===== src/rtl/alu_op_sequencer_pkg.sv =====
// Shared definitions for the ALU operation sequencer: opcodes, idle select, FSM states, decode helpers.
// Optional build macro MUL_HI_WB_EN is consumed by alu_op_sequencer.sv.
`timescale 1ns/1ps
package alu_op_sequencer_pkg;

    localparam int DATA_W = 4;
    localparam int OP_W   = 4;

    localparam logic [OP_W-1:0] OP_ADD  = 4'b0001;
    localparam logic [OP_W-1:0] OP_SUB  = 4'b0011;
    localparam logic [OP_W-1:0] OP_MUL  = 4'b0111;
    localparam logic [OP_W-1:0] OP_NAND = 4'b1000;
    localparam logic [OP_W-1:0] OP_NOR  = 4'b1001;
    localparam logic [OP_W-1:0] OP_XOR  = 4'b1011;
    localparam logic [OP_W-1:0] OP_NOP0 = 4'b1100;
    localparam logic [OP_W-1:0] OP_NOP1 = 4'b1110;
    localparam logic [OP_W-1:0] OP_NOP2 = 4'b1111;

    // The ALU treats this code as a no-op, so it is parked here whenever nothing executes.
    localparam logic [OP_W-1:0] SEL_IDLE = 4'b1111;

    typedef enum logic [1:0] {
        ST_IDLE = 2'd0,
        ST_EXEC = 2'd1,
        ST_WBHI = 2'd2
    } state_e;

    function automatic logic is_nop(input logic [OP_W-1:0] op);
        logic res;
        case (op)
            OP_NOP0, OP_NOP1, OP_NOP2: res = 1'b1;
            default:                   res = 1'b0;
        endcase
        return res;
    endfunction

    function automatic logic is_legal(input logic [OP_W-1:0] op);
        logic res;
        case (op)
            OP_ADD, OP_SUB, OP_MUL, OP_NAND, OP_NOR, OP_XOR: res = 1'b1;
            OP_NOP0, OP_NOP1, OP_NOP2:                       res = 1'b1;
            default:                                         res = 1'b0;
        endcase
        return res;
    endfunction

endpackage


===== src/rtl/alu_op_sequencer_if.sv =====
// Instruction handshake bundle between an instruction source (master) and the sequencer (slave).
`timescale 1ns/1ps
interface alu_op_sequencer_if
    import alu_op_sequencer_pkg::*;
#(
    parameter int RW = 2
);
    logic            instr_valid;
    logic            instr_ready;
    logic [OP_W-1:0] instr_op;
    logic [RW-1:0]   instr_rd;
    logic [RW-1:0]   instr_rs1;
    logic [RW-1:0]   instr_rs2;

    modport master (
        output instr_valid, instr_op, instr_rd, instr_rs1, instr_rs2,
        input  instr_ready
    );

    modport slave (
        input  instr_valid, instr_op, instr_rd, instr_rs1, instr_rs2,
        output instr_ready
    );
endinterface


===== src/rtl/alu_op_sequencer_regfile.sv =====
// Register file: NREG x DW bits, one synchronous write port, three asynchronous read ports.
`timescale 1ns/1ps
module alu_op_sequencer_regfile
    import alu_op_sequencer_pkg::*;
#(
    parameter int NREG = 4,
    parameter int DW   = DATA_W,
    localparam int RW  = $clog2(NREG)
)(
    input  logic          clk,
    input  logic          rst,
    input  logic          we_i,
    input  logic [RW-1:0] wa_i,
    input  logic [DW-1:0] wd_i,
    input  logic [RW-1:0] ra1_i,
    output logic [DW-1:0] rd1_o,
    input  logic [RW-1:0] ra2_i,
    output logic [DW-1:0] rd2_o,
    input  logic [RW-1:0] ra3_i,
    output logic [DW-1:0] rd3_o
);

    logic [DW-1:0] mem_q [NREG];

    // Storage with asynchronous clear and a single write port.
    always_ff @(posedge clk or posedge rst) begin
        if (rst) begin
            for (int i = 0; i < NREG; i++) begin
                mem_q[i] <= {DW{1'b0}};
            end
        end else if (we_i) begin
            mem_q[wa_i] <= wd_i;
        end
    end

    assign rd1_o = mem_q[ra1_i];
    assign rd2_o = mem_q[ra2_i];
    assign rd3_o = mem_q[ra3_i];

endmodule


===== src/rtl/alu_op_sequencer.sv =====
// Control side of the 4-bit ALU: accepts instructions, drives A/B/Sel, writes back F3 (and F4 for MUL).
// Build macro MUL_HI_WB_EN: MUL additionally writes its high nibble to reg[(rd+1) mod NREG].
`timescale 1ns/1ps
module alu_op_sequencer
    import alu_op_sequencer_pkg::*;
#(
    parameter int NREG = 4,
    parameter int DW   = DATA_W,
    localparam int RW  = $clog2(NREG)
)(
    input  logic              clk,
    input  logic              rst,
    alu_op_sequencer_if.slave instr_if,
    output logic [DW-1:0]     alu_a_o,
    output logic [DW-1:0]     alu_b_o,
    output logic [OP_W-1:0]   alu_sel_o,
    input  logic [DW-1:0]     alu_f3_i,
    input  logic [DW-1:0]     alu_f4_i,
    input  logic              alu_c_i,
    input  logic              alu_v_i,
    output logic              flag_c_o,
    output logic              flag_v_o,
    output logic              flag_z_o,
    output logic              done_o,
    output logic              illegal_o,
    input  logic [RW-1:0]     dbg_addr_i,
    output logic [DW-1:0]     dbg_data_o
);

    state_e          state_q, state_d;
    logic [RW-1:0]   rd_q, rd_d;
    logic [DW-1:0]   alu_a_q, alu_a_d;
    logic [DW-1:0]   alu_b_q, alu_b_d;
    logic [OP_W-1:0] alu_sel_q, alu_sel_d;
    logic            flag_c_q, flag_c_d;
    logic            flag_v_q, flag_v_d;
    logic            flag_z_q, flag_z_d;
    logic            done_q, done_d;
    logic            illegal_q, illegal_d;
`ifdef MUL_HI_WB_EN
    logic [DW-1:0]   hi_q, hi_d;
`endif

    logic            we_s;
    logic [RW-1:0]   wa_s;
    logic [DW-1:0]   wd_s;
    logic [DW-1:0]   rs1_data_s;
    logic [DW-1:0]   rs2_data_s;

    alu_op_sequencer_regfile #(
        .NREG (NREG),
        .DW   (DW)
    ) u_regfile (
        .clk   (clk),
        .rst   (rst),
        .we_i  (we_s),
        .wa_i  (wa_s),
        .wd_i  (wd_s),
        .ra1_i (instr_if.instr_rs1),
        .rd1_o (rs1_data_s),
        .ra2_i (instr_if.instr_rs2),
        .rd2_o (rs2_data_s),
        .ra3_i (dbg_addr_i),
        .rd3_o (dbg_data_o)
    );

    assign instr_if.instr_ready = (state_q == ST_IDLE);

    // Next-state, operand latching, writeback and pulse generation.
    always_comb begin
        state_d   = state_q;
        rd_d      = rd_q;
        alu_a_d   = alu_a_q;
        alu_b_d   = alu_b_q;
        alu_sel_d = alu_sel_q;
        flag_c_d  = flag_c_q;
        flag_v_d  = flag_v_q;
        flag_z_d  = flag_z_q;
        done_d    = 1'b0;
        illegal_d = 1'b0;
        we_s      = 1'b0;
        wa_s      = rd_q;
        wd_s      = alu_f3_i;
`ifdef MUL_HI_WB_EN
        hi_d      = hi_q;
`endif
        case (state_q)
            ST_IDLE: begin
                if (instr_if.instr_valid) begin
                    // Operands are captured here so a later write to rd cannot disturb them.
                    if (is_legal(instr_if.instr_op)) begin
                        state_d   = ST_EXEC;
                        rd_d      = instr_if.instr_rd;
                        alu_a_d   = rs1_data_s;
                        alu_b_d   = rs2_data_s;
                        alu_sel_d = instr_if.instr_op;
                    end else begin
                        illegal_d = 1'b1;
                    end
                end else begin
                    state_d = ST_IDLE;
                end
            end
            ST_EXEC: begin
                alu_a_d   = {DW{1'b0}};
                alu_b_d   = {DW{1'b0}};
                alu_sel_d = SEL_IDLE;
                if (!is_nop(alu_sel_q)) begin
                    we_s     = 1'b1;
                    flag_c_d = alu_c_i;
                    flag_v_d = alu_v_i;
                    if (alu_sel_q == OP_MUL) begin
                        flag_z_d = ({alu_f4_i, alu_f3_i} == {(2*DW){1'b0}});
                    end else begin
                        flag_z_d = (alu_f3_i == {DW{1'b0}});
                    end
                end else begin
                    we_s = 1'b0;
                end
`ifdef MUL_HI_WB_EN
                if (alu_sel_q == OP_MUL) begin
                    state_d = ST_WBHI;
                    hi_d    = alu_f4_i;
                end else begin
                    state_d = ST_IDLE;
                    done_d  = 1'b1;
                end
`else
                state_d = ST_IDLE;
                done_d  = 1'b1;
`endif
            end
`ifdef MUL_HI_WB_EN
            ST_WBHI: begin
                we_s    = 1'b1;
                wa_s    = rd_q + RW'(1);
                wd_s    = hi_q;
                state_d = ST_IDLE;
                done_d  = 1'b1;
            end
`endif
            default: begin
                state_d   = ST_IDLE;
                alu_a_d   = {DW{1'b0}};
                alu_b_d   = {DW{1'b0}};
                alu_sel_d = SEL_IDLE;
            end
        endcase
    end

    // State and output registers; reset aborts any instruction in flight.
    always_ff @(posedge clk or posedge rst) begin
        if (rst) begin
            state_q   <= ST_IDLE;
            rd_q      <= {RW{1'b0}};
            alu_a_q   <= {DW{1'b0}};
            alu_b_q   <= {DW{1'b0}};
            alu_sel_q <= SEL_IDLE;
            flag_c_q  <= 1'b0;
            flag_v_q  <= 1'b0;
            flag_z_q  <= 1'b0;
            done_q    <= 1'b0;
            illegal_q <= 1'b0;
`ifdef MUL_HI_WB_EN
            hi_q      <= {DW{1'b0}};
`endif
        end else begin
            state_q   <= state_d;
            rd_q      <= rd_d;
            alu_a_q   <= alu_a_d;
            alu_b_q   <= alu_b_d;
            alu_sel_q <= alu_sel_d;
            flag_c_q  <= flag_c_d;
            flag_v_q  <= flag_v_d;
            flag_z_q  <= flag_z_d;
            done_q    <= done_d;
            illegal_q <= illegal_d;
`ifdef MUL_HI_WB_EN
            hi_q      <= hi_d;
`endif
        end
    end

    assign alu_a_o   = alu_a_q;
    assign alu_b_o   = alu_b_q;
    assign alu_sel_o = alu_sel_q;
    assign flag_c_o  = flag_c_q;
    assign flag_v_o  = flag_v_q;
    assign flag_z_o  = flag_z_q;
    assign done_o    = done_q;
    assign illegal_o = illegal_q;

endmodule


===== src/flat_wrapper.sv =====
// flat-port wrapper written by rule: the top's interface ports become plain ports
module alu_op_sequencer_flat import alu_op_sequencer_pkg::*;
#(
    parameter int NREG = 4,
    parameter int DW   = DATA_W,
    localparam int RW  = $clog2(NREG)
)
  (clk, rst, alu_a_o, alu_b_o, alu_sel_o, alu_f3_i, alu_f4_i, alu_c_i, alu_v_i, flag_c_o, flag_v_o, flag_z_o, done_o, illegal_o, dbg_addr_i, dbg_data_o, instr_if_instr_valid, instr_if_instr_op, instr_if_instr_rd, instr_if_instr_rs1, instr_if_instr_rs2, instr_if_instr_ready);
  alu_op_sequencer_if #(.RW((2))) instr_if_i ();
  input  logic clk;
  input  logic rst;
  output logic [DW-1:0] alu_a_o;
  output logic [DW-1:0] alu_b_o;
  output logic [OP_W-1:0] alu_sel_o;
  input  logic [DW-1:0] alu_f3_i;
  input  logic [DW-1:0] alu_f4_i;
  input  logic alu_c_i;
  input  logic alu_v_i;
  output logic flag_c_o;
  output logic flag_v_o;
  output logic flag_z_o;
  output logic done_o;
  output logic illegal_o;
  input  logic [RW-1:0] dbg_addr_i;
  output logic [DW-1:0] dbg_data_o;
  input wire logic [$bits(instr_if_i.instr_valid)-1:0] instr_if_instr_valid;
  input wire logic [$bits(instr_if_i.instr_op)-1:0] instr_if_instr_op;
  input wire logic [$bits(instr_if_i.instr_rd)-1:0] instr_if_instr_rd;
  input wire logic [$bits(instr_if_i.instr_rs1)-1:0] instr_if_instr_rs1;
  input wire logic [$bits(instr_if_i.instr_rs2)-1:0] instr_if_instr_rs2;
  output wire logic [$bits(instr_if_i.instr_ready)-1:0] instr_if_instr_ready;
  assign instr_if_i.instr_valid = instr_if_instr_valid;
  assign instr_if_i.instr_op = instr_if_instr_op;
  assign instr_if_i.instr_rd = instr_if_instr_rd;
  assign instr_if_i.instr_rs1 = instr_if_instr_rs1;
  assign instr_if_i.instr_rs2 = instr_if_instr_rs2;
  assign instr_if_instr_ready = instr_if_i.instr_ready;
  alu_op_sequencer #(.NREG(NREG), .DW(DW)) u_core (.clk(clk), .rst(rst), .instr_if(instr_if_i), .alu_a_o(alu_a_o), .alu_b_o(alu_b_o), .alu_sel_o(alu_sel_o), .alu_f3_i(alu_f3_i), .alu_f4_i(alu_f4_i), .alu_c_i(alu_c_i), .alu_v_i(alu_v_i), .flag_c_o(flag_c_o), .flag_v_o(flag_v_o), .flag_z_o(flag_z_o), .done_o(done_o), .illegal_o(illegal_o), .dbg_addr_i(dbg_addr_i), .dbg_data_o(dbg_data_o));
endmodule

===== config.mk =====
export PLATFORM = ihp-sg13g2
export DESIGN_NAME = alu_op_sequencer_flat
export DESIGN_NICKNAME = d
export VERILOG_FILES = /design/src/rtl/alu_op_sequencer_pkg.sv /design/src/rtl/alu_op_sequencer_if.sv /design/src/rtl/alu_op_sequencer_regfile.sv /design/src/rtl/alu_op_sequencer.sv /design/src/flat_wrapper.sv
export SDC_FILE = /design/constraint.sdc
export NUM_CORES = 1
export LEC_CHECK = 0
export BUFFER_PORTS_ARGS = -buffer_cell sg13g2_buf_2
export CAP_MARGIN = 5
export CORE_AREA = 20 20 97 100
export DETAILED_ROUTE_END_ITERATION = 7
export DIE_AREA = 0 0 117 120
export PLACE_DENSITY_LB_ADDON = 0.2
export SLEW_MARGIN = 5
export SYNTH_ARGS = -nofsm -noshare
export SYNTH_HDL_FRONTEND = slang
export SYNTH_HIERARCHICAL = 1
export SYNTH_SLANG_ARGS = --single-unit

===== constraint.sdc =====
create_clock -name clk -period 3.08 [get_ports clk]
set_input_delay 0.77 -clock clk [delete_from_list [all_inputs] [get_ports clk]]
set_output_delay 0.77 -clock clk [all_outputs]
set_load 0.02 [all_outputs]

After elaboration in Yosys (flattened, before gate mapping)
Memories as Yosys holds them, arrays and structs flattened.
Cells that the tools add are included.
{"block": "op_classes", "magnitude_cmp": 5, "n_eq_ne": 8, "n_mux": 35, "n_bitwise": 5, "n_reduce_logical": 8}
{"op": "$mux W4", "n": 16}
{"op": "$bmux W4 S2", "n": 3}
{"op": "$bwmux W16", "n": 1}
{"op": "$eq A4 B4 Y1 const B", "n": 3}
{"op": "$ge A3 B3 Y1 const B", "n": 4}
{"op": "$not A2 Y3", "n": 4}
{"op": "$mux W1", "n": 11}
{"op": "$demux W4 S2", "n": 1}
{"op": "$logic_not A8 Y1", "n": 1}
{"op": "$mux W2", "n": 3}
{"op": "$eq A4 B3 Y1 const B", "n": 1}
{"op": "$logic_not A4 Y1", "n": 1}
{"op": "$reduce_and A2 Y1", "n": 2}
{"op": "$lt A3 B1 Y1 const B", "n": 1}
{"op": "$ne A3 B2 Y1 const B", "n": 1}
{"op": "$reduce_and A3 Y1", "n": 1}
{"op": "$reduce_or A3 Y1", "n": 1}
{"op": "$eq A2 B1 Y1 const B", "n": 1}
{"op": "$logic_not A2 Y1", "n": 1}
{"op": "$ne A2 B1 Y1 const B", "n": 1}
{"op": "$ne A2 B2 Y1 const B", "n": 1}
{"op": "$logic_and A1 B1 Y1", "n": 1}
{"op": "$not A1 Y1", "n": 1}
{"block": "word_totals", "reg_bits": 37, "rom_bits": 16, "in_bits": 25, "output_inout_bits": 22, "mem_count": 1}
{"name": "(name not given)", "depth": 16, "word_bits": 1, "read_ports": 1, "rd_clocked_by_memory_dff": 0, "wr": 0, "line": "alu_op_sequencer_pkg.sv:39", "text": "case (op)"}

Depth between registers and ports, before layout
Gate-level depths: netlist (run 1).
{"block": "logic_depth", "ltp_word": 7, "ltp_mapped": 7}

Cells and area by module
Netlist (run 1), hierarchy kept.
{"mod": "alu_op_sequencer", "n_inst": 1, "cells_each": 85, "area_per_inst_um2": 1645.6, "seq_area_each_um2": 979.8}
{"mod": "alu_op_sequencer_regfile", "n_inst": 1, "cells_each": 54, "area_per_inst_um2": 1638.4, "seq_area_each_um2": 783.8}

Worst setup path after synthesis (run 1)
No wires, ideal clock.
{"block": "synth_path", "path_type": "input to output", "start": "input port dbg_addr_i[0]", "end": "output port dbg_data_o[0]", "arrival_time_ps": 1175, "t_required_ps": 2310, "slack_ps": 1135, "cell_stages": 2, "path_buffers": 1, "cell_sequence": "buf_2 mux4_1"}
{"block": "synth_via", "elab_chain_len": 4}
{"element": "start: declaration", "line": "flat_wrapper.sv:24", "text": "input logic [RW-1:0] dbg_addr_i;"}
{"element": "$not A2 Y3 (not written as such)", "line": "alu_op_sequencer_regfile.sv:38", "text": "assign rd3_o = mem_q[ra3_i];"}
{"element": "$bmux W4 S2", "line": "alu_op_sequencer_regfile.sv:38"}
{"element": "$mux W4 (not written as such) (2 in a row)", "line": "alu_op_sequencer_regfile.sv:38"}
{"element": "end: declaration", "line": "flat_wrapper.sv:25", "text": "output logic [DW-1:0] dbg_data_o;"}
No other way between the ends. The select of a mux whose other input is x is not followed.

Final worst setup path (run 1)
Ends and elaborated chain as after synthesis.

==> key figures, run 1 <==
Synthesis
  • Synthesized area per cell: ~24 µm²
  • Post-Synthesis Cells: 139
  • Post-synthesis sequential area ratio: 0.537
  • Post-Syn Nets: 164
  • Largest cells by area after synthesis: dfrbpq_1 (54%), mux4_1 (14%), mux2_1 (9.4%), a21o_1 (4.6%), nor3_1 (3.3%)
  • Number of synthesized register bits: 36
  • Cell variety after synth: 24
  • Synth top area share: 0.537
  • Synth warnings: 5
  • Synth Cell Area: 3280 µm²
  • Largest area contributor in the netlist: dfrbpq_1

Die
  • Core Rows: 20
  • Die height: 120 µm
  • CORE AREA: 5810 µm²
  • Die W: ~120 µm
  • Number of well taps: 0
  • Initial Util: 0.566
  • Die ar.: 14000 µm²
  • # IOs: 47

Clock tree
  • Clk slew on worst S/H paths: 0.04 ns
  • Cts bufs inserted: 9
  • Clock Latency Late Sink: 0.22 ns
  • Post-CTS resize count: 0
  • CTS max path bufs: 2
  • Setup bufs post-CTS: 0
  • CTS sink cnt: 36
  • Root Buffer: buf_4
  • CTS tree: done
  • H-tree levels: 3
  • Hold_buf cts: 0

Power and ir drop
  • P_int: between 0.001 and 0.0015 W
  • Flop pwr share: 0.628
  • Cell Pwr Density: 394 nW/µm²
  • Max IR drop VDD: 0.00612 V
  • Power share of the clock group: 0.143
  • Static Leak: 147 nW
  • P_sw: 0.000346 W
  • Sw Ratio: 0.229
  • Logic pwr share: 0.229

Place
  • Port Buffers: 46
  • Routability Congestion: 0.494
  • DP Area: 3670 µm²
  • Post-DP HPWL: 4.52 mm

Drt
  • DR WL Metal4: 27 µm
  • Initial detailed-routing violation count: 59
  • Routed Wire Length: 5.81 mm
  • DRC: 0
  • Vias: 1215
  • Routed length on Metal3: 2.26 mm
  • Metal2 wire length: 3.52 mm
  • Routed Antenna Nets: 0
  • Per-cell routed wire length: 29.2 µm
  • Vias per cell: 6.11
  • TritonRoute pass-1 iters: 4

Critical path
  • Crit Path Category: input port to output pin
  • R2R depth: 7
  • Kind of end point of the critical path: output pin
  • CP required: 2.31 ns
  • Worst EP arrival: 1.25 ns
  • RR Startpoint: u_core/alu_sel_o[1]
  • FF-to-FF End: u_core/u_regfile/mem_q[9]
  • Critical path launch point type: input port
  • Reg2reg setup slack: 1.84 ns
  • Crit Path Max Fanout: 4

Timing
  • Setup TNS: 0 ns
  • Post-route clock skew: slightly above 0.005 ns
  • Slew @ Worst Pin: 0.282 ns
  • F_max: 495 MHz
  • Tcrit/Tclk final: 0.656
  • Hold Fails Final Rpt: 0
  • Unrepaired setup endpoints after global routing: no
  • # setup viols final: 0
  • Fin crit period: 2.02 ns
  • Max-fanout violation count: 0
  • Max-slew headroom: 0.888
  • Final Max Slew Viols: 0

Layout
  • Antenna Cells: 0
  • Commonest non-fill, non-tap cell in the layout: buf_2
  • Layout Utilization: 0.658
  • Leading cell types in the layout, fill and taps excluded: buf_2 (46), dfrbpq_1 (36), inv_1 (22)
  • Fraction of layout cells with a size suffix above 1: 0.317
  • Nets: 222
  • Fill cell count: 279
  • P&R area growth vs syn: 16.4%
  • Post-route cell area: roughly 3800 µm²

Hold path
  • Hold_sp: u_core/state_q[0]
  • Hold EP: u_core/done_o
  • Worst Hold Class: flop to flop
  • Hold path depth: 0

Global route
  • First-pass GRT wire length: 9.09 mm
  • Vias in the first global route: 1312
  • Initial antenna violation count: 0
  • GRT Overall Usage: 0.0605
  • GRT overflow: 0
  • Largest net degree at the start of global routing: 9

Run status
  • Status: finished, final reports clean

Flow run
  • Max Cap Viol: 0
sequential cells by signal (all words and copies together), names as in the netlist:
| register | flops |
|---|---|
| u_core/alu_a_o | 4 |
| u_core/illegal_o | 1 |
| u_core/flag_c_o | 1 |
| u_core/done_o | 1 |
| u_core/alu_sel_o | 4 |
| u_core/u_regfile/mem_q | 16 |
| u_core/flag_z_o | 1 |
| u_core/rd_q | 2 |
| u_core/flag_v_o | 1 |
| u_core/alu_b_o | 4 |
| u_core/state_q | 1 |
final cells by class:
class / instances / area (µm²) / area share
Sequential cell: 36 / 1760 / 0.462
Clock inverter: 4 / 21.8 / 0.00570
Multi-Input combinational cell: 78 / 1330 / 0.348
Clock buffer: 9 / 131 / 0.0342
Timing Repair Buffer: 53 / 468 / 0.123
Inverter: 19 / 109 / 0.0285
cell usage after synthesis, drive strengths merged:
cell type  instances
mux2              21
o21ai              1
nor4               1
a21o              12
or4                2
and3               1
nand2b             2
a21oi              1
mux4              12
a22oi              1
nor2b              2
inv               19
nand2              2
dfrbpq            36
nand4              1
nand3              3
nor3              14
buf                6
nor2               2
routing by layer:
layer,vias to the layer above,share of wire,GRT usage
Metal5,-,0,0
Metal4,0,0.0047,0
Metal3,4,0.39,0.0829
Metal2,550,0.61,0.172
Metal1,661,-,-
power groups by stage:
stage / Clock, W / Combinational (W) / Sequential [W]
after floorplan: 0 / 0.000225 / 0.000938
after global placement: 0 / 0.000340 / 0.000946
after detailed placement: 0 / 0.000344 / 0.000953
after CTS: 0.000223 / 0.000349 / 0.000949
after global routing: 0.000241 / 0.000371 / 0.000965
final: 0.000216 / 0.000344 / 0.000946
through the flow:
step | cells | hold slack [ns] | power, W | setup WS [ns]
2_1_floorplan | 139 | 0.203 | 0.00116 | 1.14
3_3_place_gp | 186 | 0.211 | 0.00129 | 1.07
3_5_place_dp | 186 | 0.212 | 0.00130 | 1.06
4_1_cts | 199 | 0.224 | 0.00152 | 1.06
5_1_grt | 199 | 0.228 | 0.00158 | 1.04
6_report | 199 | 0.220 | 0.00151 | 1.06
logic make-up (layout without fill, tap and decap cells):
group / Yosys count / count (layout) / share of synthesized area
AO/OA/AOI/OAI: 15 / 15 / 0.0552
buffers and inverters: 25 / 85 / 0.0586
flip-flops: 36 / 36 / 0.537
multiplexers: 33 / 33 / 0.257
AND/OR/NAND/NOR: 30 / 30 / 0.0917
worst max path at each step:
stage                   from            end  slack [ns]
2_1_floorplan  dbg_addr_i[0]  dbg_data_o[0]        1.14
3_3_place_gp   dbg_addr_i[0]  dbg_data_o[0]        1.07
3_5_place_dp   dbg_addr_i[0]  dbg_data_o[0]        1.06
4_1_cts        dbg_addr_i[0]  dbg_data_o[0]        1.06
5_1_grt        dbg_addr_i[0]  dbg_data_o[3]        1.04
6_report       dbg_addr_i[0]  dbg_data_o[0]        1.06
worst max-delay path, stage by stage:
cell    delay, ns
buf_2        0.12
mux4_1       0.26
buf_2        0.10
(Power assumes the default switching activity.)
==> run 2: changes to the inputs <==
--- a/config.mk
+++ b/config.mk
@@ -7,9 +7,9 @@
 export LEC_CHECK = 0
 export BUFFER_PORTS_ARGS = -buffer_cell sg13g2_buf_2
 export CAP_MARGIN = 5
-export CORE_AREA = 20 20 97 100
+export CORE_AREA = 20 20 99 102
 export DETAILED_ROUTE_END_ITERATION = 7
-export DIE_AREA = 0 0 117 120
+export DIE_AREA = 0 0 119 122
 export PLACE_DENSITY_LB_ADDON = 0.2
 export SLEW_MARGIN = 5
 export SYNTH_ARGS = -nofsm -noshare
==> constraint.sdc (replaced) <==
create_clock -name clk -period 2.1 [get_ports clk]
set_input_delay 0.525 -clock clk [delete_from_list [all_inputs] [get_ports clk]]
set_output_delay 0.525 -clock clk [all_outputs]
set_load 0.02 [all_outputs]
==> run 2 against run 1 <==
Hold slack better by 0.0037 ns. Sequential power is 47% higher. Final cell count unchanged. Non-clock buffer count unchanged.
==> key figures, run 2 (synthesis gave the netlist of run 1 again) <==
Power and ir drop
  • Flop pwr share: 0.627
  • Static Leak: between 150 and 200 nW
  • Power share of the clock group: 0.145
  • P_int: about 0.0017 W
  • P_sw: 0.000510 W
  • Sw Ratio: 0.231
  • Logic pwr share: 0.228
  • Cell Pwr Density: 579 nW/µm²
  • Max IR drop VDD: 0.00967 V

Global route
  • Initial antenna violation count: 0
  • GRT Overall Usage: 0.0592
  • Largest net degree at the start of global routing: 9
  • Vias in the first global route: about 1300
  • First-pass GRT wire length: ~9 mm
  • GRT overflow: 0

Critical path
  • Crit Path Max Fanout: 4
  • FF-to-FF End: u_core/u_regfile/mem_q[11]
  • Reg2reg setup slack: 0.88 ns
  • R2R depth: 7
  • Critical path launch point type: input port
  • Kind of end point of the critical path: output pin
  • RR Startpoint: u_core/alu_sel_o[1]
  • Worst EP arrival: 1.01 ns
  • CP required: around 1.6 ns
  • Crit Path Category: input port to output pin

Timing
  • Tcrit/Tclk final: 0.730
  • Final Max Slew Viols: 0
  • # setup viols final: 0
  • Max-fanout violation count: 0
  • Post-route clock skew: roughly 0.008 ns
  • Max-slew headroom: 0.884
  • Unrepaired setup endpoints after global routing: no
  • F_max: 652 MHz
  • Fin crit period: 1.53 ns
  • Setup TNS: 0 ns
  • Slew @ Worst Pin: roughly 0.29 ns
  • Hold Fails Final Rpt: 0

Die
  • Number of well taps: 0
  • Die W: 119 µm
  • Die ar.: 14500 µm²
  • # IOs: 47
  • Core Rows: 20
  • Die height: about 120 µm
  • CORE AREA: 5950 µm²
  • Initial Util: 0.552

Drt
  • Routed Antenna Nets: 0
  • Vias: 1249
  • Vias per cell: roughly 6.3
  • TritonRoute pass-1 iters: 4
  • DRC: 0
  • Routed Wire Length: 5.95 mm
  • Per-cell routed wire length: 29.9 µm
  • Initial detailed-routing violation count: 50

Place
  • Routability Congestion: 0.512
  • Port Buffers: 46
  • DP Area: 3670 µm²
  • Post-DP HPWL: roughly 4.7 mm

Clock tree
  • Cts bufs inserted: 9
  • H-tree levels: 3
  • Root Buffer: buf_4
  • CTS tree: done
  • Clk slew on worst S/H paths: 0.04 ns
  • Setup bufs post-CTS: 0
  • CTS max path bufs: 2
  • CTS sink cnt: 36
  • Clock Latency Late Sink: roughly 0.23 ns
  • Hold_buf cts: 0
  • Post-CTS resize count: 0

Layout
  • Leading cell types in the layout, fill and taps excluded: buf_2 (46), dfrbpq_1 (36), inv_1 (22)
  • P&R area growth vs syn: 16.4%
  • Commonest non-fill, non-tap cell in the layout: buf_2
  • Largest Register: u_core/u_regfile/mem_q
  • Post-route cell area: 3820 µm²
  • Fraction of layout cells with a size suffix above 1: 0.317
  • Antenna Cells: 0
  • Max reg flops: 16
  • Nets: 222

Hold path
  • Worst Hold Class: flop to flop
  • Hold_sp: u_core/state_q[0]
  • Hold path depth: 0
  • Hold EP: u_core/done_o

Flow run
  • Max Cap Viol: 0

Run status
  • Status: finished, final reports clean
==> run 2: cell counts in the layout (fill, tap and decap cells not counted) <==
Identical to the previous run, type by type.
==> run 2: cell type report <==
type | instances | area (µm²)
repair buffers | 53 | 468
flip-flops and latches | 36 | 1760
clock buffers | 9 | 131
clock inverters | 4 | 21.8
fillers | 290 | 2130
inverters | 19 | 109
multi-input cells | 78 | 1330
==> run 2: worst max-delay path by stage <==
| stage | depth (start not counted) | slack (ns) | end | from |
|---|---|---|---|---|
| 6_report | 3 | 0.57 | dbg_data_o[2] | dbg_addr_i[0] |
| 5_1_grt | 3 | 0.56 | dbg_data_o[2] | dbg_addr_i[0] |
| 4_1_cts | 3 | 0.56 | dbg_data_o[2] | dbg_addr_i[0] |
| 3_5_place_dp | 3 | 0.56 | dbg_data_o[2] | dbg_addr_i[0] |
| 3_3_place_gp | 3 | 0.58 | dbg_data_o[0] | dbg_addr_i[0] |
| 2_1_floorplan | 2 | 0.65 | dbg_data_o[0] | dbg_addr_i[0] |
==> run 2: layer usage <==
| layer | global-route usage | wire length (µm) |
|---|---|---|
| Metal3 | 0.0831 | 2430 |
| Metal4 | 0 | 72 |
| Metal5 | 0 | 0 |
| Metal2 | 0.166 | 3450 |
==> run 2: metrics by stage <==
| step | hold WS, ns | total power, W | util | setup slack (ns) | cells |
|---|---|---|---|---|---|
| 3_5_place_dp | 0.211 | 0.00191 | 0.616 | 0.559 | 186 |
| 6_report | 0.224 | 0.00221 | 0.642 | 0.567 | 199 |
| 3_3_place_gp | 0.214 | 0.00188 | 0.616 | 0.583 | 186 |
| 5_1_grt | 0.234 | 0.00230 | 0.642 | 0.556 | 199 |
| 2_1_floorplan | 0.203 | 0.00171 | - | 0.645 | 139 |
| 4_1_cts | 0.223 | 0.00222 | 0.642 | 0.559 | 199 |
==> run 2: worst max-delay path: stages <==
cell and delay, ns:
buf_2 0.12, mux4_1 0.26, buf_2 0.10
==> run 2: power by group through the flow <==
stage	registers (W)	clock network, W	logic [W]
2_1_floorplan	0.00138	0	0.000331
5_1_grt	0.00141	0.000352	0.000541
3_5_place_dp	0.00140	0	0.000509
3_3_place_gp	0.00138	0	0.000498
6_report	0.00139	0.000321	0.000505
4_1_cts	0.00139	0.000326	0.000513
==> run 3: changes to the inputs <==
--- a/config.mk
+++ b/config.mk
@@ -5,11 +5,12 @@
 export SDC_FILE = /design/constraint.sdc
 export NUM_CORES = 1
 export LEC_CHECK = 0
+export ABC_AREA = 1
 export BUFFER_PORTS_ARGS = -buffer_cell sg13g2_buf_2
 export CAP_MARGIN = 5
-export CORE_AREA = 20 20 99 102
+export CORE_AREA = 20 20 106 109
 export DETAILED_ROUTE_END_ITERATION = 7
-export DIE_AREA = 0 0 119 122
+export DIE_AREA = 0 0 126 129
 export PLACE_DENSITY_LB_ADDON = 0.2
 export SLEW_MARGIN = 5
 export SYNTH_ARGS = -nofsm -noshare
==> constraint.sdc (replaced) <==
create_clock -name clk -period 1.5 [get_ports clk]
set_input_delay 0.375 -clock clk [delete_from_list [all_inputs] [get_ports clk]]
set_output_delay 0.375 -clock clk [all_outputs]
set_load 0.02 [all_outputs]
==> run 3 against run 2 <==
Hold slack improved by 0.037 ns. Utilization decreased by 1.1 points. Die area increased by 12%. Critical endpoint is now dbg_data_o[1].
==> key figures, run 3 <==
Run status
  • Status: finished, final reports clean

Synthesis
  • Post-synthesis sequential area ratio: 0.444
  • Synth Flop Type: dfrbpq_1
  • Number of synthesized register bits: 36
  • Synth top area share: 0.444
  • Post-Synthesis Cells: ~300
  • Synth top cells by count: nand2_1 (116), nor2_1 (42), dfrbpq_1 (36), nand2_2 (25)
  • Post-Syn Nets: 329
  • Largest area contributor in the netlist: dfrbpq_1
  • Largest cells by area after synthesis: dfrbpq_1 (44%), nand2_1 (21%), nor2_1 (7.7%), nand2_2 (6.8%), nand3_1 (5.5%)
  • Synth warnings: 5
  • Cell with the most instances after synthesis: nand2_1
  • Synth Cell Area: 3970 µm²
  • Cell variety after synth: 20
  • Synthesized area per cell: around 13 µm²

Global route
  • First-pass GRT wire length: ~12 mm
  • GRT overflow: 0
  • Initial antenna violation count: 0
  • GRT Overall Usage: 0.0676
  • Grt Metal4 use: 0.00569
  • Vias in the first global route: a little under 2000
  • GR peak layer: Metal2
  • Metal2 Use GR: 0.169
  • Largest net degree at the start of global routing: 9
  • GR Util Metal3: 0.105

Timing
  • Final Max Slew Viols: 0
  • Max-fanout violation count: 0
  • F_max: 791 MHz
  • Post-route clock skew: 0.00568 ns
  • Fin crit period: 1.26 ns
  • Hold Fails Final Rpt: 0
  • Tcrit/Tclk final: 0.842
  • Setup TNS: 0 ns
  • Max-slew headroom: 0.911
  • Unrepaired setup endpoints after global routing: no
  • Slew @ Worst Pin: between 0.2 and 0.25 ns
  • # setup viols final: 0

Clock tree
  • Hold_buf cts: 0
  • CTS tree: done
  • Clk slew on worst S/H paths: 0.04 ns
  • H-tree levels: 3
  • Post-CTS resize count: 0
  • Cts bufs inserted: 9
  • CTS sink cnt: 36
  • CTS max path bufs: 2
  • Root Buffer: buf_4
  • Clock Latency Late Sink: 0.22 ns
  • Setup bufs post-CTS: 0

Die
  • Initial Util: 0.559
  • Number of well taps: 0
  • Die ar.: 16300 µm²
  • Die W: 126 µm
  • Core Rows: 22
  • Die height: 129 µm
  • # IOs: 47
  • CORE AREA: 7110 µm²

Drt
  • DRC: 0
  • Per-cell routed wire length: 20.4 µm
  • DR WL Metal4: between 300 and 400 µm
  • Routed Antenna Nets: 0
  • Initial detailed-routing violation count: 85
  • Routed length on Metal3: 3.30 mm
  • Routed Wire Length: between 7 and 8 mm
  • Vias: 1941
  • Vias per cell: roughly 5.3
  • Metal2 wire length: 3.86 mm
  • TritonRoute pass-1 iters: 5

Power and ir drop
  • Flop pwr share: 0.616
  • Power share of the clock group: 0.144
  • Sw Ratio: 0.271
  • P_sw: between 0.0008 and 0.0009 W
  • Max IR drop VDD: 0.0149 V
  • Logic pwr share: 0.240
  • Cell Pwr Density: 693 nW/µm²
  • Static Leak: ~180 nW
  • P_int: 0.00227 W

Critical path
  • Crit Path Max Fanout: 7
  • Slowest stage cell, crit path: buf_1
  • Critical path launch point type: input port
  • CP required: 1.12 ns
  • Kind of end point of the critical path: output pin
  • Worst EP arrival: ~0.9 ns
  • Critical-path cell list: buf_2 -> buf_1 -> nand2_1 -> nand2_1 -> nor2b_1 -> nor2_1 -> buf_2
  • Crit-path max cell delay: approximately 0.11 ns
  • Crit Path Category: input port to output pin

Place
  • Routability Congestion: 0.528
  • Post-DP HPWL: 5.97 mm
  • Port Buffers: 46
  • Placed Cells: 355

Hold path
  • Worst Hold Class: flop to flop

Layout
  • Fin cells: 368
  • Leading cell types in the layout, fill and taps excluded: nand2_1 (116), buf_2 (47), nor2_1 (42)
  • Commonest non-fill, non-tap cell in the layout: nand2_1
  • Nets: approximately 400
  • Antenna Cells: 0
  • Largest Register: u_core/u_regfile/mem_q
  • P&R area growth vs syn: 12.8%
  • Fraction of layout cells with a size suffix above 1: 0.242
  • Max reg flops: 16

Flow run
  • Max Cap Viol: 0
[run 3: layout make-up]
type	count	area [µm²]
Inverter	29	189
Multi-Input combinational cell	232	1870
Clock buffer	9	131
Fill cell	410	2620
Timing Repair Buffer	58	506
Clock inverter	4	21.8
Sequential cell	36	1760
[run 3: cells by family (layout without fill, tap and decap cells)]
| family | count (synthesis) | count (layout) | synth area share |
|---|---|---|---|
| and+or+nand+nor | 227 | 227 | 0.460 |
| DFF | 36 | 36 | 0.444 |
| buffers and inverters | 36 | 100 | 0.0849 |
| AOI/OAI and AO/OA | 5 | 5 | 0.0114 |
[run 3: path summary, 6_finish.rpt]
check | from | endpoint | slack (ns) | depth (start not counted)
setup / recovery | dbg_addr_i[0] | dbg_data_o[1] | 0.24 | 7
hold / removal | u_core/state_q[0] | u_core/done_o | 0.26 | 0
setup reg to reg | u_core/alu_sel_o[1] | u_core/u_regfile/mem_q[3] | 0.37 | 8
hold reg to reg | u_core/state_q[0] | u_core/done_o | 0.26 | 0
max in group asynchronous | rst | u_core/alu_b_o[1] | 0.72 | 3
min in group asynchronous | rst | u_core/flag_c_o | 0.49 | 2
[run 3: critical path, delay by kind of cell]
family,cells,cell delay [ns]
buf+inv,3,0.31
simple gates,4,0.21
[run 3: stage by stage]
stage	cell area, µm²	setup slack (ns)	utilization	hold WS [ns]	total power (W)
final	4480	0.237	0.631	0.261	0.00311
after global routing	4480	0.160	0.631	0.275	0.00328
after CTS	4480	0.225	0.631	0.268	0.00313
after detailed placement	4330	0.230	0.610	0.257	0.00269
after global placement	4330	0.267	0.610	0.256	0.00267
after floorplan	3970	0.385	-	0.230	0.00240
[run 3: metal layers]
metal | up-vias | share of wire
Metal1 | 1079 | -
Metal2 | 813 | 0.51
Metal5 | - | 0
Metal4 | 0 | 0.047
Metal3 | 49 | 0.44
[run 3: power groups by stage]
stage                     combinational [W]  sequential [W]  clock (W)
after CTS                          0.000756         0.00192   0.000459
final                              0.000746         0.00191   0.000448
after floorplan                    0.000510         0.00189          0
after global placement             0.000740         0.00193          0
after detailed placement           0.000753         0.00193          0
after global routing               0.000845         0.00194   0.000488
